[src/rtl/tmds_encoder_multi.sv]
// Multi-lane TMDS encoder: DVI video with running disparity, control, guard bands, TERC4.
// Optional TERC4/data-island support is enabled by defining TMDS_TERC4_EN.
module tmds_encoder_multi #(
    parameter int CHANNELS = 3
) (
    input  logic                    pixclk,
    input  logic                    reset,
    input  logic [2:0]              mode,
    input  logic [8*CHANNELS-1:0]   vd,
    input  logic [2*CHANNELS-1:0]   cd,
    input  logic [4*CHANNELS-1:0]   aux,
    output logic [10*CHANNELS-1:0]  tmds,
    output logic [5*CHANNELS-1:0]   disp
);
    localparam logic [2:0] MODE_CTRL   = 3'd0;
    localparam logic [2:0] MODE_VIDEO  = 3'd1;
    localparam logic [2:0] MODE_VGUARD = 3'd3;
`ifdef TMDS_TERC4_EN
    localparam logic [2:0] MODE_TERC4  = 3'd2;
    localparam logic [2:0] MODE_DGUARD = 3'd4;
`endif

    function automatic logic [9:0] ctrl_sym(input logic [1:0] c);
        case (c)
            2'b00:   return 10'b1101010100;
            2'b01:   return 10'b0010101011;
            2'b10:   return 10'b0101010100;
            default: return 10'b1010101011;
        endcase
    endfunction

`ifdef TMDS_TERC4_EN
    function automatic logic [9:0] terc4_sym(input logic [3:0] nib);
        case (nib)
            4'h0:    return 10'b1010011100;
            4'h1:    return 10'b1001100011;
            4'h2:    return 10'b1011100100;
            4'h3:    return 10'b1011100010;
            4'h4:    return 10'b0101110001;
            4'h5:    return 10'b0100011110;
            4'h6:    return 10'b0110001110;
            4'h7:    return 10'b0100111100;
            4'h8:    return 10'b1011001100;
            4'h9:    return 10'b0100111001;
            4'hA:    return 10'b0110011100;
            4'hB:    return 10'b1011000110;
            4'hC:    return 10'b1010001110;
            4'hD:    return 10'b1001110001;
            4'hE:    return 10'b0101100011;
            default: return 10'b1011000011;
        endcase
    endfunction
`else
    logic w_unused_aux;
    assign w_unused_aux = ^aux;
`endif

    logic [2:0] r_mode;

    always_ff @(posedge pixclk) begin
        if (reset) r_mode <= MODE_CTRL;
        else       r_mode <= mode;
    end

    generate
        for (genvar gi = 0; gi < CHANNELS; gi++) begin : g_lane
            localparam int ROLE = gi % 3;

            logic [3:0] w_pop;
            logic       w_xnor;
            logic [8:0] w_qm;
            logic [3:0] w_n1;
            logic [8:0] r_qm;
            logic [3:0] r_n1;
            logic [1:0] r_cd;
            logic [4:0] r_cnt;
            logic [9:0] r_sym;
            logic [4:0] w_d;
            logic [4:0] w_cnt_next;
            logic [9:0] w_sym;

            // Stage 1: transition minimisation; XNOR expressed as XOR with the select bit
            always_comb begin
                w_pop = '0;
                for (int i = 0; i < 8; i++) w_pop = w_pop + {3'b0, vd[8*gi+i]};
                w_xnor = (w_pop > 4'd4) || (w_pop == 4'd4 && !vd[8*gi]);
                w_qm[0] = vd[8*gi];
                for (int i = 1; i < 8; i++) w_qm[i] = vd[8*gi+i] ^ w_qm[i-1] ^ w_xnor;
                w_qm[8] = ~w_xnor;
                w_n1 = '0;
                for (int i = 0; i < 8; i++) w_n1 = w_n1 + {3'b0, w_qm[i]};
            end

`ifdef TMDS_TERC4_EN
            logic [3:0] r_aux;
            always_ff @(posedge pixclk) begin
                if (reset) r_aux <= '0;
                else       r_aux <= aux[4*gi +: 4];
            end
`endif

            always_ff @(posedge pixclk) begin
                if (reset) begin
                    r_qm <= '0;
                    r_n1 <= '0;
                    r_cd <= 2'b00;
                end else begin
                    r_qm <= w_qm;
                    r_n1 <= w_n1;
                    r_cd <= cd[2*gi +: 2];
                end
            end

            // n1 - n0 = 2*n1 - 8; 5-bit modular arithmetic stays exact within -10..+10
            assign w_d = {r_n1, 1'b0} - 5'd8;

            always_comb begin
                w_sym      = ctrl_sym(r_cd);
                w_cnt_next = '0;
                case (r_mode)
                    MODE_VIDEO: begin
                        if (r_cnt == 5'd0 || r_n1 == 4'd4) begin
                            w_sym      = {~r_qm[8], r_qm[8], r_qm[8] ? r_qm[7:0] : ~r_qm[7:0]};
                            w_cnt_next = r_qm[8] ? r_cnt + w_d : r_cnt - w_d;
                        end else if ((!r_cnt[4] && r_n1 > 4'd4) || (r_cnt[4] && r_n1 < 4'd4)) begin
                            w_sym      = {1'b1, r_qm[8], ~r_qm[7:0]};
                            w_cnt_next = r_cnt + {3'b0, r_qm[8], 1'b0} - w_d;
                        end else begin
                            w_sym      = {1'b0, r_qm[8], r_qm[7:0]};
                            w_cnt_next = r_cnt - {3'b0, ~r_qm[8], 1'b0} + w_d;
                        end
                    end
                    MODE_VGUARD: w_sym = (ROLE == 1) ? 10'b0100110011 : 10'b1011001100;
`ifdef TMDS_TERC4_EN
                    MODE_TERC4:  w_sym = terc4_sym(r_aux);
                    MODE_DGUARD: w_sym = (ROLE == 0) ? terc4_sym({2'b11, r_cd}) : 10'b0100110011;
`endif
                    default: ;
                endcase
            end

            always_ff @(posedge pixclk) begin
                if (reset) begin
                    r_sym <= 10'b1101010100;
                    r_cnt <= '0;
                end else begin
                    r_sym <= w_sym;
                    r_cnt <= w_cnt_next;
                end
            end

            assign tmds[10*gi +: 10] = r_sym;
            assign disp[5*gi +: 5]   = r_cnt;
        end
    endgenerate
endmodule
[config.mk]
export PLATFORM = ihp-sg13g2
export DESIGN_NAME = tmds_encoder_multi
export DESIGN_NICKNAME = d
export VERILOG_FILES = /design/src/rtl/tmds_encoder_multi.sv
export SDC_FILE = /design/constraint.sdc
export NUM_CORES = 1
export LEC_CHECK = 0
export ABC_CLOCK_PERIOD_IN_PS = 3000
export BUFFER_PORTS_ARGS = -buffer_cell sg13g2_buf_2
export CORE_MARGIN = 22
export CORE_UTILIZATION = 60
export DETAILED_ROUTE_END_ITERATION = 16
export PLACE_DENSITY = 0.79
export SETUP_SLACK_MARGIN = 0.15
export SYNTH_ARGS = -nofsm -noshare
export SYNTH_HDL_FRONTEND = slang
export SYNTH_SLANG_ARGS = --single-unit
export TNS_END_PERCENT = 50
[constraint.sdc]
create_clock -name pixclk -period 3 [get_ports pixclk]
set_clock_uncertainty 0.15 [all_clocks]
set_input_delay 0.3 -clock pixclk [delete_from_list [all_inputs] [get_ports pixclk]]
set_output_delay 0.3 -clock pixclk [all_outputs]
set_load 0.02 [all_outputs]
---- Yosys cells after proc, flatten, opt, wreduce, memory -nomap -nowiden ----
Cells that the tools add are included.
cells by class
  reduce and logical (&&, ||, !) cells .... 31
  add/subtract/negate cells ............... 63
  bitwise logic cells ..................... 52
  $lt $le $gt $ge ......................... 9
  equality and inequality tests ........... 14
  muxes and demuxes ....................... 24
operators with widths
  cell                                                                   count
  4-bit by 1-bit adder with 4-bit output                                 24
  10-bit one-hot mux with 3 select lines                                 3
  10-bit 2-to-1 mux                                                      6
  10-bit one-hot mux with 2 select lines                                 3
  5-bit 2-to-1 mux                                                       9
  1-bit bitwise XOR                                                      42
  5-bit adder                                                            6
  5-bit subtractor                                                       6
  3-bit by 1-bit adder with 4-bit output                                 6
  4-bit by 3-bit equality test with 1-bit output, second input constant  6
  4-bit by 3-bit > comparator with 1-bit output, second input constant   6
  8-bit 2-to-1 mux                                                       3
  8-bit inverter                                                         3
  2-bit by 1-bit adder with 3-bit output                                 6
  5-bit by 2-bit adder with 5-bit output                                 3
  5-bit logical NOT                                                      3
  5-bit by 2-bit subtractor with 5-bit output                            3
  5-bit by 4-bit subtractor with 5-bit output, second input constant     3
  1-bit by 1-bit adder with 2-bit output                                 6
  4-bit by 3-bit < comparator with 1-bit output, second input constant   3
  1-bit logical AND                                                      9
  1-bit logical OR                                                       9
  1-bit inverter                                                         7
  2-bit by 1-bit equality test with 1-bit output, second input constant  3
  6 further kinds                                                        15
storage, ports and cells
  logic and storage cells ................. 209
  input bits .............................. 47
  flip-flop bits (word level) ............. 93
  output and inout bits ................... 45

---- Depth between registers and ports, before layout ----
Gate-level depths: netlist of the first run.
  depth in word-level cells ............... 24
  depth in mapped cells ................... 15

---- Worst setup path before layout of the first run ----
Ideal clock, no wire load.
  path type ............................... input-to-reg
  from .................................... input vd[6]
  to ...................................... register g_lane[0].r_n1[1]
  library setup time ...................... 0.122 ns
  stages on the path ...................... 12
  setup slack ............................. 0.727 ns
  arrival time ............................ 2.001 ns
  cells stage by stage .................... buf_8 xnor2_1 xnor2_1 xor2_1 o21ai_1 a22oi_1 buf_4 nor2_2 mux2_1 a221oi_1 xor2_1 mux2_1
between the ends
  word-level cells in the longest chain between the ends .. 19
  elaborated cells on any way between the ends .. 26
  those cells by class .................... 9 x add/sub; 1 x order compare; 1 x eq/ne; 13 x bitwise; 2 x reduce/logical
ends and longest elaborated chain
  element                                                                          line  source
  start: declaration                                                               9     input logic [8*CHANNELS-1:0] vd,
  branches (longest 18 deep; another with 4-bit by 1-bit adder with 4-bit output)  --
  4-bit by 1-bit adder with 4-bit output (*)                                       91    for (int i = 0; i < 8; i++) w_n1 = w_n1 + {3'b0, w_qm[i]};
  end signal: assignment                                                           109   r_n1 <= w_n1;
  end: declaration                                                                 74    logic [3:0] r_n1;
Every way passes the cells marked *.
A chain may end at the register's enable or synchronous reset.

---- Worst setup path in the final report of the first run ----
  from .................................... input vd[1]
  to ...................................... register g_lane[0].r_n1[1]
between the ends
  word-level cells in the longest chain between the ends .. 24
  elaborated cells on any way between the ends .. 32
  those cells by class .................... 14 x add/sub; 1 x order compare; 1 x eq/ne; 14 x bitwise; 2 x reduce/logical
ends and longest elaborated chain
  element                                                                          line
  branches (longest 23 deep; another with 3-bit by 1-bit adder with 4-bit output)  --
  4-bit by 1-bit adder with 4-bit output (*)                                       91
Marks and branches as above.

==> reports/results.txt, run 1 <==
vias per cell -> 5.89
pre-CTS setup slack -> 0.307 ns
hold_buf cts -> 3
First-pass DRT Iterations -> 4
synth unique cells -> 36
share of cells above drive strength 1 -> 8.70%
Starting Density -> 60.5%
R2R depth -> 11
CP max FO -> 8
nets -> 1239
CTS tree -> built
GRT Total Usage -> 8.46%
WS Path Type -> in -> reg
register-to-register setup slack -> 1.21 ns
max incr delay on CP -> 0.26 ns
Avg Cell Area, Syn -> 13.4 um^2
largest delay contributor family on the critical path -> XOR/XNOR gates
synth warn -> 1
failing checks -> max-fanout violations
grt total ovfl -> 0
Compound-Gate Fraction of Synth Area -> 17.4%
RSZ-0062 raised after global routing -> false
Longest Clk Path Bufs -> 2
top cells by area, synth -> dfrbpq_1 (32%), xnor2_1 (12%), o21ai_1 (6.2%), nor2_1 (5.2%), a21oi_1 (5.0%)
power density over cell area -> 296 nW/um^2
sequential element share of the synthesized area -> 31.7%
routed len/inst -> 20.4 um
Worst Path Buf+Inv -> 1
Worst slew margin -> 84.7%
IO buf count -> 76
Reg-to-Reg End -> g_lane[1].r_cnt[4]
io pins -> 92
max-fanout violation count -> 1
# setup viols final -> 0
status -> complete, but fails checks
clock transition at the registers of the reported paths -> 0.03 ns
Hold Crit Start -> cd[2]
Initial DRC Count -> 491
vias in the first global route -> 6857
setup tns final -> 0 ns
share of Yosys cell area claimed by the top area cell type -> 31.7%
crit end category -> flop
proportion of synthesized area in mux cells -> 2.74%
number of register bits inferred by synthesis -> 90
cell area after layout -> 15700 um^2
total CTS buffers -> 17
placer congestion estimate -> 0.527
final WL -> 24400 um
post-synthesis cell count -> 1036
final hold violation count -> 0
largest family of logic cells by synthesized area -> simple AND/OR/NAND/NOR gates
DIE AREA -> 38500 um^2
Finished Layout Cells -> 1196
PostCTS Resize Cnt -> 0
Core ar. -> 23000 um^2
Root Buffer -> buf_8
Design Power -> 4.63 mW
area grow syn2layout -> 12.5%
post-CTS setup buffer count -> 0
DP Area -> 14800 um^2
FMAX -> 416 MHz
PnR worst setup slack -> 0.597 ns
CP max-delay cell -> a221oi_1
tap cells -> 0
max-slew violations -> 0
largest net degree at the start of global routing -> 17
Lkg Pwr -> 539 nW
Die Ht -> 196 um
CP startpoint kind -> input pin
first-pass GRT wire length -> 39700 um
Clock Latency Late Sink -> 0.30 ns
simple-gate share of the synthesized area -> 24.8%
ys flop type -> dfrbpq_1
Crit path required time -> 3.03 ns
Final Util -> 68.1%
H-tree Lvls -> 4
Worst Max-Slew Pin Slew -> 0.383 ns
worst-path cell chain -> buf_2 -> xnor2_1 -> xnor2_1 -> xor2_1 -> o21ai_1 -> a22oi_1 -> nor2_2 -> mux2_1 -> a221oi_1 -> xor2_1 -> mux2_1
Hold Crit Class -> in -> reg
XOR/XNOR Fraction of Synth Area -> 15.1%
Cell Area, Synth -> 13900 um^2
antenna viol nets, final -> 0
antenna violations before repair -> 0
number of diodes -> 0
Hold Path Stages -> 2
critical path arrival -> 2.43 ns
Final min period -> 2.40 ns
detailed placement HPWL -> 19500 um
clock tree sinks -> 90
via count -> 7047
DRC viols -> 0
MaxCap Viol Count -> 0
DP Cell Count -> 1170
worst vdd ir -> 0.00991 V
R2R Path Start -> g_lane[1].r_cnt[2]
Die Wd -> 196 um
row count -> 40
Min-Delay Endpoint -> g_lane[1].r_cd[0]
cell taking the most area after synthesis -> dfrbpq_1
final period utilization -> 80.1%
Hold Slack -> 0.0141 ns
-- synth_stat cells, drive strengths merged, types with 26 or more instances --
master	number
a21oi	76
nor2	103
xor2	30
a21o	30
xnor2	115
nor2b	26
buf	99
o21ai	95
nand2	93
inv	40
dfrbpq	90
nor3	33
-- cell usage in the layout, fill, tap and decap left out, drive strengths merged, types with 18 or more instances in the layout --
master / count
and2: 25
xor2: 30
a21oi: 76
xnor2: 115
buf: 159
dfrbpq: 90
nand2: 93
nand4: 18
mux2: 21
nor3: 33
nand2b: 21
nor2b: 26
o21ai: 95
inv: 46
nand3: 23
nor2: 103
or2: 18
a21o: 30
tiehi: 90
a22oi: 25
-- worst reg2reg max path: stages (launching register included) --
cell	delay, ns
dfrbpq_1	0.21
buf_1	0.15
xnor2_1	0.26
a21oi_1	0.17
nor3_1	0.15
a21oi_1	0.06
nor2_1	0.06
a221oi_1	0.05
a21o_1	0.14
mux2_1	0.12
xnor2_1	0.10
nor2_1	0.05
-- registers in the layout, indices dropped and copies added, names as in the netlist --
signal / cells
g_lane.r_sym: 30
g_lane.r_qm: 27
g_lane.r_cnt: 12
g_lane.r_n1: 12
g_lane.r_cd: 6
r_mode: 3
-- logic make-up after synthesis --
family / after synthesis
AND/OR/NAND/NOR: 398
AO/OA/AOI/OAI: 241
XOR/XNOR: 145
buffers and inverters: 139
flip-flops: 90
multiplexers: 21
other: 2
-- how the worst max path moves through the flow --
stage | from | to | slack (ns) | cells after the start
3_3_place_gp | vd[1] | g_lane[0].r_n1[1] | 0.37 | 11
2_1_floorplan | vd[6] | g_lane[0].r_n1[1] | 0.73 | 12
4_1_cts | vd[1] | g_lane[0].r_n1[1] | 0.62 | 11
6_report | vd[1] | g_lane[0].r_n1[1] | 0.60 | 11
3_5_place_dp | vd[1] | g_lane[0].r_n1[1] | 0.31 | 11
5_1_grt | vd[1] | g_lane[0].r_n1[1] | 0.39 | 11
-- cell type report --
cell class | count | area, um^2
Clock buffer | 17 | 749
Clock inverter | 6 | 32.7
Fill cell | 1198 | 7340
Inverter | 40 | 220
Multi-Input combinational cell | 805 | 8360
Sequential cell | 90 | 4410
Tie cell | 93 | 675
Timing Repair Buffer | 145 | 1220
-- power by group --
part	total (mW)	switching, mW	internal, mW
clock	1.16	0.360	0.803
combinational	1.58	0.887	0.691
sequential	1.89	0.0819	1.81
total	4.63	1.33	3.30
-- routing by layer --
| metal | wire [um] | track usage [%] | share of wire [%] |
|---|---|---|---|
| Metal2 | 12800 | 21.1 | 53 |
| Metal3 | 10800 | 13.4 | 44 |
| Metal4 | 787 | 0.243 | 3.2 |
| Metal5 | 4 | 0 | 0.016 |
Power figures use the tool's default switching activity.
==> run 2: changes to the inputs <==
Settings changed: ABC_CLOCK_PERIOD_IN_PS 3000 to 2000, CORE_UTILIZATION 60 to 55, PLACE_DENSITY 0.79 to 0.76.
Clock period 3 ns to 2 ns, I/O delays scaled along.
==> run 2 against run 1 <==
Effect of this change:
- combinational power increased by 70%
- non-clock buffer count up 171
- largest cell class unchanged
- die area rose by 7.0%
- final area rose by 11%
- the run still ends with max-fanout violations unresolved
- largest power group unchanged
- cell count rose by 14%
==> reports/results.txt, run 2 (same netlist as run 1, synthesis figures left out) <==
CP startpoint kind -> input pin (unchanged)
routed len/inst -> 20.1 um (was 20.4 um)
total CTS buffers -> 17 (unchanged)
worst vdd ir -> 0.00787 V (was 0.00991 V)
First-pass DRT Iterations -> 5 (was 4)
antenna violations before repair -> 0 (unchanged)
Worst Path Buf+Inv -> 4 (was 1)
Initial DRC Count -> 470 (was 491)
Hold Path Stages -> 4 (was 2)
nets -> 1410 (was 1239)
Die Wd -> 203 um (was 196 um)
Most common cell on crit path -> buf_1
max FFs per register -> 30 (unchanged)
Starting Density -> 56.5% (was 60.5%)
Final min period -> 1.86 ns
Metal2 GRT Util -> 22.0% (was 21.1%)
max incr delay on CP -> 0.21 ns (was 0.26 ns)
power density over cell area -> 419 nW/um^2 (was 296 nW/um^2)
Crit path required time -> 2.02 ns (was 3.03 ns)
Metal4 Use GR -> 0.0641% (was 0.243%)
clock tree sinks -> 90 (unchanged)
largest net degree at the start of global routing -> 17 (unchanged)
Longest Clk Path Bufs -> 2 (unchanged)
IO buf count -> 76 (unchanged)
FMAX -> 538 MHz
# setup viols final -> 0 (unchanged)
io pins -> 92 (unchanged)
max-fanout violation count -> 1 (unchanged)
GR Util Metal3 -> 13.4% (about the same)
placer congestion estimate -> 0.520 (was 0.527)
vias per cell -> 5.62 (was 5.89)
final period utilization -> 92.9%
Lkg Pwr -> 553 nW (was 539 nW)
RSZ-0062 raised after global routing -> true (was false)
Worst Max-Slew Pin Slew -> 0.337 ns (was 0.383 ns)
Switch Pwr -> 2.11 mW (was 1.33 mW)
CP max FO -> 4 (was 8)
vias in the first global route -> 7521 (was 6857)
final hold violation count -> 0 (unchanged)
WS Path Type -> in -> reg (unchanged)
crit end category -> flop (unchanged)
GRT busiest layer -> Metal2 (unchanged)
pre-CTS setup slack -> -0.137 ns (was 0.307 ns)
DIE AREA -> 41300 um^2 (was 38500 um^2)
Seq pwr share -> 39.0% (was 40.8%)
CP max-delay cell -> xor2_1 (was a221oi_1)
Worst slew margin -> 86.6% (was 84.7%)
PnR worst setup slack -> 0.142 ns (was 0.597 ns)
max-slew violations -> 0 (unchanged)
final WL -> 27400 um (was 24400 um)
row count -> 41 (was 40)
failing checks -> max-fanout violations (unchanged)
Power Internal -> 5.15 mW (was 3.30 mW)
commonest non-fill, non-tap cells in the layout -> buf_1 (191), xnor2_1 (115), buf_2 (102) (was xnor2_1 (115), nor2_1 (100), o21ai_1 (95))
R2R depth -> 10 (was 11)
grt total ovfl -> 0 (unchanged)
clock power share -> 24.1% (was 25.1%)
worst-path cell chain -> buf_2 -> xnor2_1 -> xnor2_1 -> xor2_1 -> o21ai_1 -> buf_1 -> nand3_1 -> buf_1 -> and2_2 -> buf_1 -> a21oi_2 -> nor4_2 -> xor2_1 -> mux2_1 (was buf_2 -> xnor2_1 -> xnor2_1 -> xor2_1 -> o21ai_1 -> a22oi_1 -> nor2_2 -> mux2_1 -> a221oi_1 -> xor2_1 -> mux2_1)
first-pass GRT wire length -> 43500 um (was 39700 um)
MaxCap Viol Count -> 0 (unchanged)
Hold Slack -> 0.0905 ns (was 0.0141 ns)
share of cells above drive strength 1 -> 11.6% (was 8.70%)
status -> complete, but fails checks (unchanged)
H-tree Lvls -> 4 (unchanged)
antenna viol nets, final -> 0 (unchanged)
commonest non-fill, non-tap cell in the layout -> buf_1 (was xnor2_1)
biggest regs -> g_lane.r_sym x30, g_lane.r_qm x27 (unchanged)
via count -> 7681 (was 7047)
Root Buffer -> buf_8 (unchanged)
largest delay contributor family on the critical path -> XOR/XNOR gates (unchanged)
Logic pwr share -> 36.9% (was 34.1%)
Core ar. -> 24600 um^2 (was 23000 um^2)
GRT Total Usage -> 8.62% (was 8.46%)
Clock Latency Late Sink -> 0.30 ns (about the same)
area grow syn2layout -> 24.6% (was 12.5%)
CTS tree -> built (unchanged)
Die Ht -> 203 um (was 196 um)
DRC viols -> 0 (unchanged)
critical path arrival -> 1.88 ns (was 2.43 ns)
Hold Crit Class -> in -> reg (unchanged)
clock transition at the registers of the reported paths -> 0.03 ns (about the same)
Biggest register -> g_lane.r_sym (unchanged)
Crit. path cell count -> 14 (was 11)
number of diodes -> 0 (unchanged)
detailed placement HPWL -> 21100 um (was 19500 um)
sw frac -> 29.1% (was 28.7%)
tap cells -> 0 (unchanged)
[run 2: cell count changes in the layout (fill, tap and decap cells not counted), sizes merged]
| cell | before | now |
|---|---|---|
| buf | 159 | 322 |
| dlygate4sd3 | 3 | 11 |
[run 2: final cells by class]
type / count / area [um^2]
Sequential cell: 90 / 4410
Tie cell: 93 / 675
Fill cell: 1243 / 7280
Multi-Input combinational cell: 805 / 8470
Clock inverter: 6 / 32.7
Inverter: 40 / 220
Timing Repair Buffer: 316 / 2790
Clock buffer: 17 / 749
[run 2: timing repair]
action | 4_1_cts | 5_1_grt
hold endpoints to repair | 11 | 0
hold buffers | 11 | 0
setup endpoints to repair | 0 | 12
resized for setup | 0 | 36
setup buffers | 0 | 21
[run 2: worst reg2reg max path, stage delays in order (launching register included)]
cell and delay [ns]:
dfrbpq_1 0.21, xor2_1 0.31, a21oi_1 0.09, o21ai_1 0.22, nand2_1 0.13, o21ai_1 0.07
nor3_1 0.06, nor3_1 0.14, mux2_1 0.13, xnor2_1 0.09, nor2_1 0.04
[run 2: power by group through the flow]
| stage | sequential [mW] | combinational (mW) | clock [mW] |
|---|---|---|---|
| finish | 2.83 | 2.68 | 1.75 |
| global route | 2.85 | 2.95 | 1.84 |
| CTS | 2.83 | 2.57 | 1.77 |
| detailed placement | 2.85 | 2.54 | 0 |
| global placement | 2.85 | 2.47 | 0 |
| floorplan | 2.81 | 2.01 | 0 |
[run 2: per-stage QoR]
stage          area, um^2  util (%)  setup TNS, ns  power (mW)  cells
5_1_grt             17300      70.4              0        7.63   1367
2_1_floorplan       14700         -         -0.704        4.83   1127
3_5_place_dp        16000      64.8         -0.805        5.39   1312
3_3_place_gp        16000      64.8         -0.427        5.32   1312
4_1_cts             16900      68.7              0        7.18   1346
6_report            17300      70.4              0        7.26   1367
[run 2: final timing paths]
| path | to | from | slack, ns |
|---|---|---|---|
| worst min-delay path | g_lane[2].r_n1[0] | vd[23] | 0.09 |
| worst max-delay path | g_lane[0].r_n1[1] | vd[5] | 0.14 |
| worst max register to register | g_lane[2].r_cnt[3] | g_lane[2].r_n1[1] | 0.26 |
| worst min register to register | g_lane[2].r_sym[5] | g_lane[2].r_qm[5] | 0.18 |
[run 2: routing by layer]
metal	wire (um)	vias to the layer above
Metal5	15	-
Metal4	857	3
Metal3	11500	180
Metal2	15000	3376
Metal1	-	4122
==> run 3: changes to the inputs <==
Settings changed: ABC_AREA from default to 1, CORE_UTILIZATION 55 to 53, PLACE_DENSITY 0.76 to 0.75.
==> run 3 against run 2 <==
Effect of this change:
- the run ends with max-fanout violations, negative setup slack unresolved
- synthesized cell count down 20%
- flip-flop and latch count unchanged
- die area down 14%
- via count down 24%
- sequential share of layout area up 4.5 points
- critical path depth up 11
- clock-buffer cell count unchanged
- non-clock buffer count down 66
- clock power about the same
- cell count down 14%
- fmax down 20%
- largest cell class unchanged
==> reports/results.txt, run 3 <==
IO buf count -> 76 (unchanged)
Final Util -> 73.2% (was 70.4%)
WL Metal4 -> 615 um (was 857 um)
Starting Density -> 54.6% (was 56.5%)
area grow syn2layout -> 33.9% (was 24.6%)
cell taking the most area after synthesis -> dfrbpq_1 (unchanged)
PnR worst setup slack -> -0.330 ns (was 0.142 ns)
R2R Path Start -> g_lane[2].r_qm[8] (was g_lane[2].r_n1[1])
commonest non-fill, non-tap cell in the layout -> buf_1 (unchanged)
commonest non-fill, non-tap cells in the layout -> buf_1 (157), inv_1 (106), dfrbpq_1 (90), tiehi (90), nand2_1 (85) (was buf_1 (191), xnor2_1 (115), buf_2 (102))
Logic pwr share -> 37.6% (was 36.9%)
Worst Max-Slew Pin Slew -> 0.380 ns (was 0.337 ns)
max-slew violations -> 0 (unchanged)
GRT Total Usage -> 8.13% (was 8.62%)
Crit path required time -> 2.02 ns (about the same)
Core ar. -> 20100 um^2 (was 24600 um^2)
Hold Crit Start -> vd[8] (was vd[23])
cell area after layout -> 14700 um^2 (was 17300 um^2)
detailed placement HPWL -> 16100 um (was 21100 um)
routed len/inst -> 18.3 um (was 20.1 um)
max FFs per register -> 30 (unchanged)
ys flop type -> dfrbpq_1 (unchanged)
biggest regs -> g_lane.r_sym x30, g_lane.r_qm x27 (unchanged)
Die Wd -> 188 um (was 203 um)
sw frac -> 30.3% (was 29.1%)
wire length on Metal3 -> 8670 um (was 11500 um)
Worst slew margin -> 84.9% (was 86.6%)
total CTS buffers -> 17 (unchanged)
vias per cell -> 5.02 (was 5.62)
Cell Area, Synth -> 11000 um^2 (was 13900 um^2)
number of diodes -> 0 (unchanged)
share of Yosys cell area claimed by the top area cell type -> 40.1% (was 31.7%)
MaxCap Viol Count -> 0 (unchanged)
# setup viols final -> 10 (was 0)
critical path arrival -> 2.35 ns (was 1.88 ns)
DIE AREA -> 35400 um^2 (was 41300 um^2)
Power Internal -> 5.16 mW (was 5.15 mW)
FMAX -> 429 MHz (was 538 MHz)
first-pass GRT wire length -> 34400 um (was 43500 um)
max-fanout violation count -> 1 (unchanged)
Clock Latency Late Sink -> 0.30 ns (about the same)
Switch Pwr -> 2.24 mW (was 2.11 mW)
row count -> 37 (was 41)
critical path startpoint -> vd[0] (was vd[5])
antenna viol nets, final -> 0 (unchanged)
Longest Clk Path Bufs -> 2 (unchanged)
Die Ht -> 188 um (was 203 um)
status -> complete, but fails checks (unchanged)
clock transition at the registers of the reported paths -> 0.03 ns (about the same)
failing checks -> max-fanout violations, negative setup slack (was max-fanout violations)
Avg Cell Area, Syn -> 13.2 um^2 (was 13.4 um^2)
DRC viols -> 0 (unchanged)
antenna violations before repair -> 0 (unchanged)
tap cells -> 0 (unchanged)
synth unique cells -> 30 (was 36)
Hold Slack -> 0.0467 ns (was 0.0905 ns)
Initial DRC Count -> 293 (was 470)
most common cell in the netlist -> nand2_1 (was xnor2_1)
io pins -> 92 (unchanged)
Metal2 WL -> 12100 um (was 15000 um)
RSZ-0062 raised after global routing -> true (unchanged)
CP startpoint kind -> input pin (unchanged)
worst vdd ir -> 0.0571 V (was 0.00787 V)
Seq pwr share -> 38.6% (was 39.0%)
final period utilization -> 116% (was 92.9%)
synth warn -> 1 (unchanged)
number of register bits inferred by synthesis -> 90 (unchanged)
clock power share -> 23.8% (was 24.1%)
share of cells above drive strength 1 -> 15.2% (was 11.6%)
Commonest cells post-synth -> nand2_1 (114), inv_1 (102), dfrbpq_1 (90), nor2_1 (85), a21oi_1 (77) (was xnor2_1 (115), nor2_1 (100), o21ai_1 (95), dfrbpq_1 (90), nand2_1 (90))
First-pass DRT Iterations -> 4 (was 5)
WS Path Type -> in -> reg (unchanged)
nets -> 1212 (was 1410)
Root Buffer -> buf_8 (unchanged)
clock tree sinks -> 90 (unchanged)
largest net degree at the start of global routing -> 17 (unchanged)
DP Area -> 13100 um^2 (was 16000 um^2)
Biggest register -> g_lane.r_sym (unchanged)
Hold Crit Class -> in -> reg (unchanged)
sequential element share of the synthesized area -> 40.1% (was 31.7%)
H-tree Lvls -> 4 (unchanged)
Final min period -> 2.33 ns (was 1.86 ns)
grt total ovfl -> 0 (unchanged)
final hold violation count -> 0 (unchanged)
Lkg Pwr -> 434 nW (was 553 nW)
placer congestion estimate -> 0.536 (was 0.520)
via count -> 5868 (was 7681)
pre-CTS setup slack -> -0.411 ns (was -0.137 ns)
final WL -> 21500 um (was 27400 um)
power density over cell area -> 502 nW/um^2 (was 419 nW/um^2)
CP max FO -> 4 (unchanged)
post-synthesis cell count -> 832 (was 1036)
CTS tree -> built (unchanged)
crit end category -> flop (unchanged)
vias in the first global route -> 5808 (was 7521)
top cells by area, synth -> dfrbpq_1 (40%), xnor2_1 (8.3%), nand2_1 (7.5%), a21oi_1 (6.3%), nor2_1 (5.6%) (was dfrbpq_1 (32%), xnor2_1 (12%), o21ai_1 (6.2%), nor2_1 (5.2%), a21oi_1 (5.0%))
run 3: cell types whose count changed after synthesis, moves of 20 or more:
cell and delta:
inv_1 +63, nor3_1 -27, buf_1 -47, nand2_1 +24, o21ai_1 -30, nand3_1 +26, a21o_1 -25, a22oi_1 -24
mux2_1 -20, xnor2_1 -52
run 3: power groups by stage:
stage	Sequential, mW	Combinational [mW]	Clock (mW)
2_1_floorplan	2.84	1.92	0
3_3_place_gp	2.87	2.48	0
3_5_place_dp	2.88	2.53	0
4_1_cts	2.86	2.65	1.79
5_1_grt	2.88	3.11	1.86
6_report	2.86	2.79	1.76
run 3: timing repair:
| action | CTS | global route |
|---|---|---|
| hold buffers | 11 | 0 |
| resized for setup | 29 | 31 |
| endpoints found under the setup margin | 12 | 18 |
| setup buffers | 32 | 11 |
| hold endpoints to repair | 9 | 0 |
| pin swaps | 47 | 47 |
run 3: cells by family (layout without fill, tap and decap cells):
logic type / Yosys count / count (layout) / synth area share [%]
compound gates: 158 / 158 / 13.7
buf+inv: 131 / 377 / 6.96
flops: 90 / 90 / 40.1
xor+xnor: 88 / 88 / 11.6
other cells: 2 / 93 / 0.132
mux: 1 / 1 / 0.165
simple gates: 362 / 362 / 27.4
run 3: final cells by class:
cell class                      count  area [um^2]
Sequential cell                    90         4410
Tie cell                           93          675
Fill cell                         970         5400
Multi-Input combinational cell    609         5980
Clock inverter                      6         32.7
Timing Repair Buffer              250         2300
Clock buffer                       17          749
Inverter                          104          591
run 3: worst paths after layout:
| kind | endpoint | depth (start not counted) | slack [ns] |
|---|---|---|---|
| worst min register to register | g_lane[0].r_sym[6] | 2 | 0.18 |
| worst min-delay path | g_lane[1].r_qm[0] | 4 | 0.05 |
| worst max register to register | g_lane[2].r_cnt[4] | 11 | 0.34 |
| worst max-delay path | g_lane[0].r_n1[3] | 25 | -0.33 |
run 3: stage by stage:
stage                     cells  power [mW]  TNS [ns]
after floorplan             923        4.76     -1.32
after global placement     1092        5.35     -3.06
after detailed placement   1092        5.41     -3.85
after CTS                  1158        7.30   -0.0821
after global routing       1169        7.85     -3.59
final                      1169        7.40     -1.48
run 3: per-layer routing:
| metal | track usage [%] | vias to the layer above | share of wire, % |
|---|---|---|---|
| Metal3 | 12.4 | 123 | 40 |
| Metal4 | 0.239 | 4 | 2.9 |
| Metal2 | 20.9 | 2445 | 57 |
| Metal5 | 0 | - | 0.089 |
| Metal1 | - | 3296 | - |
run 3: critical path, cell delays in order:
cell	delay, ns
buf_16	0.06
inv_8	0.02
buf_1	0.07
buf_1	0.06
buf_1	0.06
buf_1	0.08
buf_1	0.08
buf_1	0.08
buf_1	0.08
buf_1	0.07
buf_1	0.08
buf_1	0.09
buf_1	0.08
buf_2	0.08
buf_8	0.07
nand2_2	0.07
nand2_2	0.07
xnor2_1	0.14
nand2_2	0.08
nand2b_1	0.08
xnor2_1	0.14
xnor2_1	0.17
nand3_1	0.17
buf_1	0.11
nor2_2	0.07
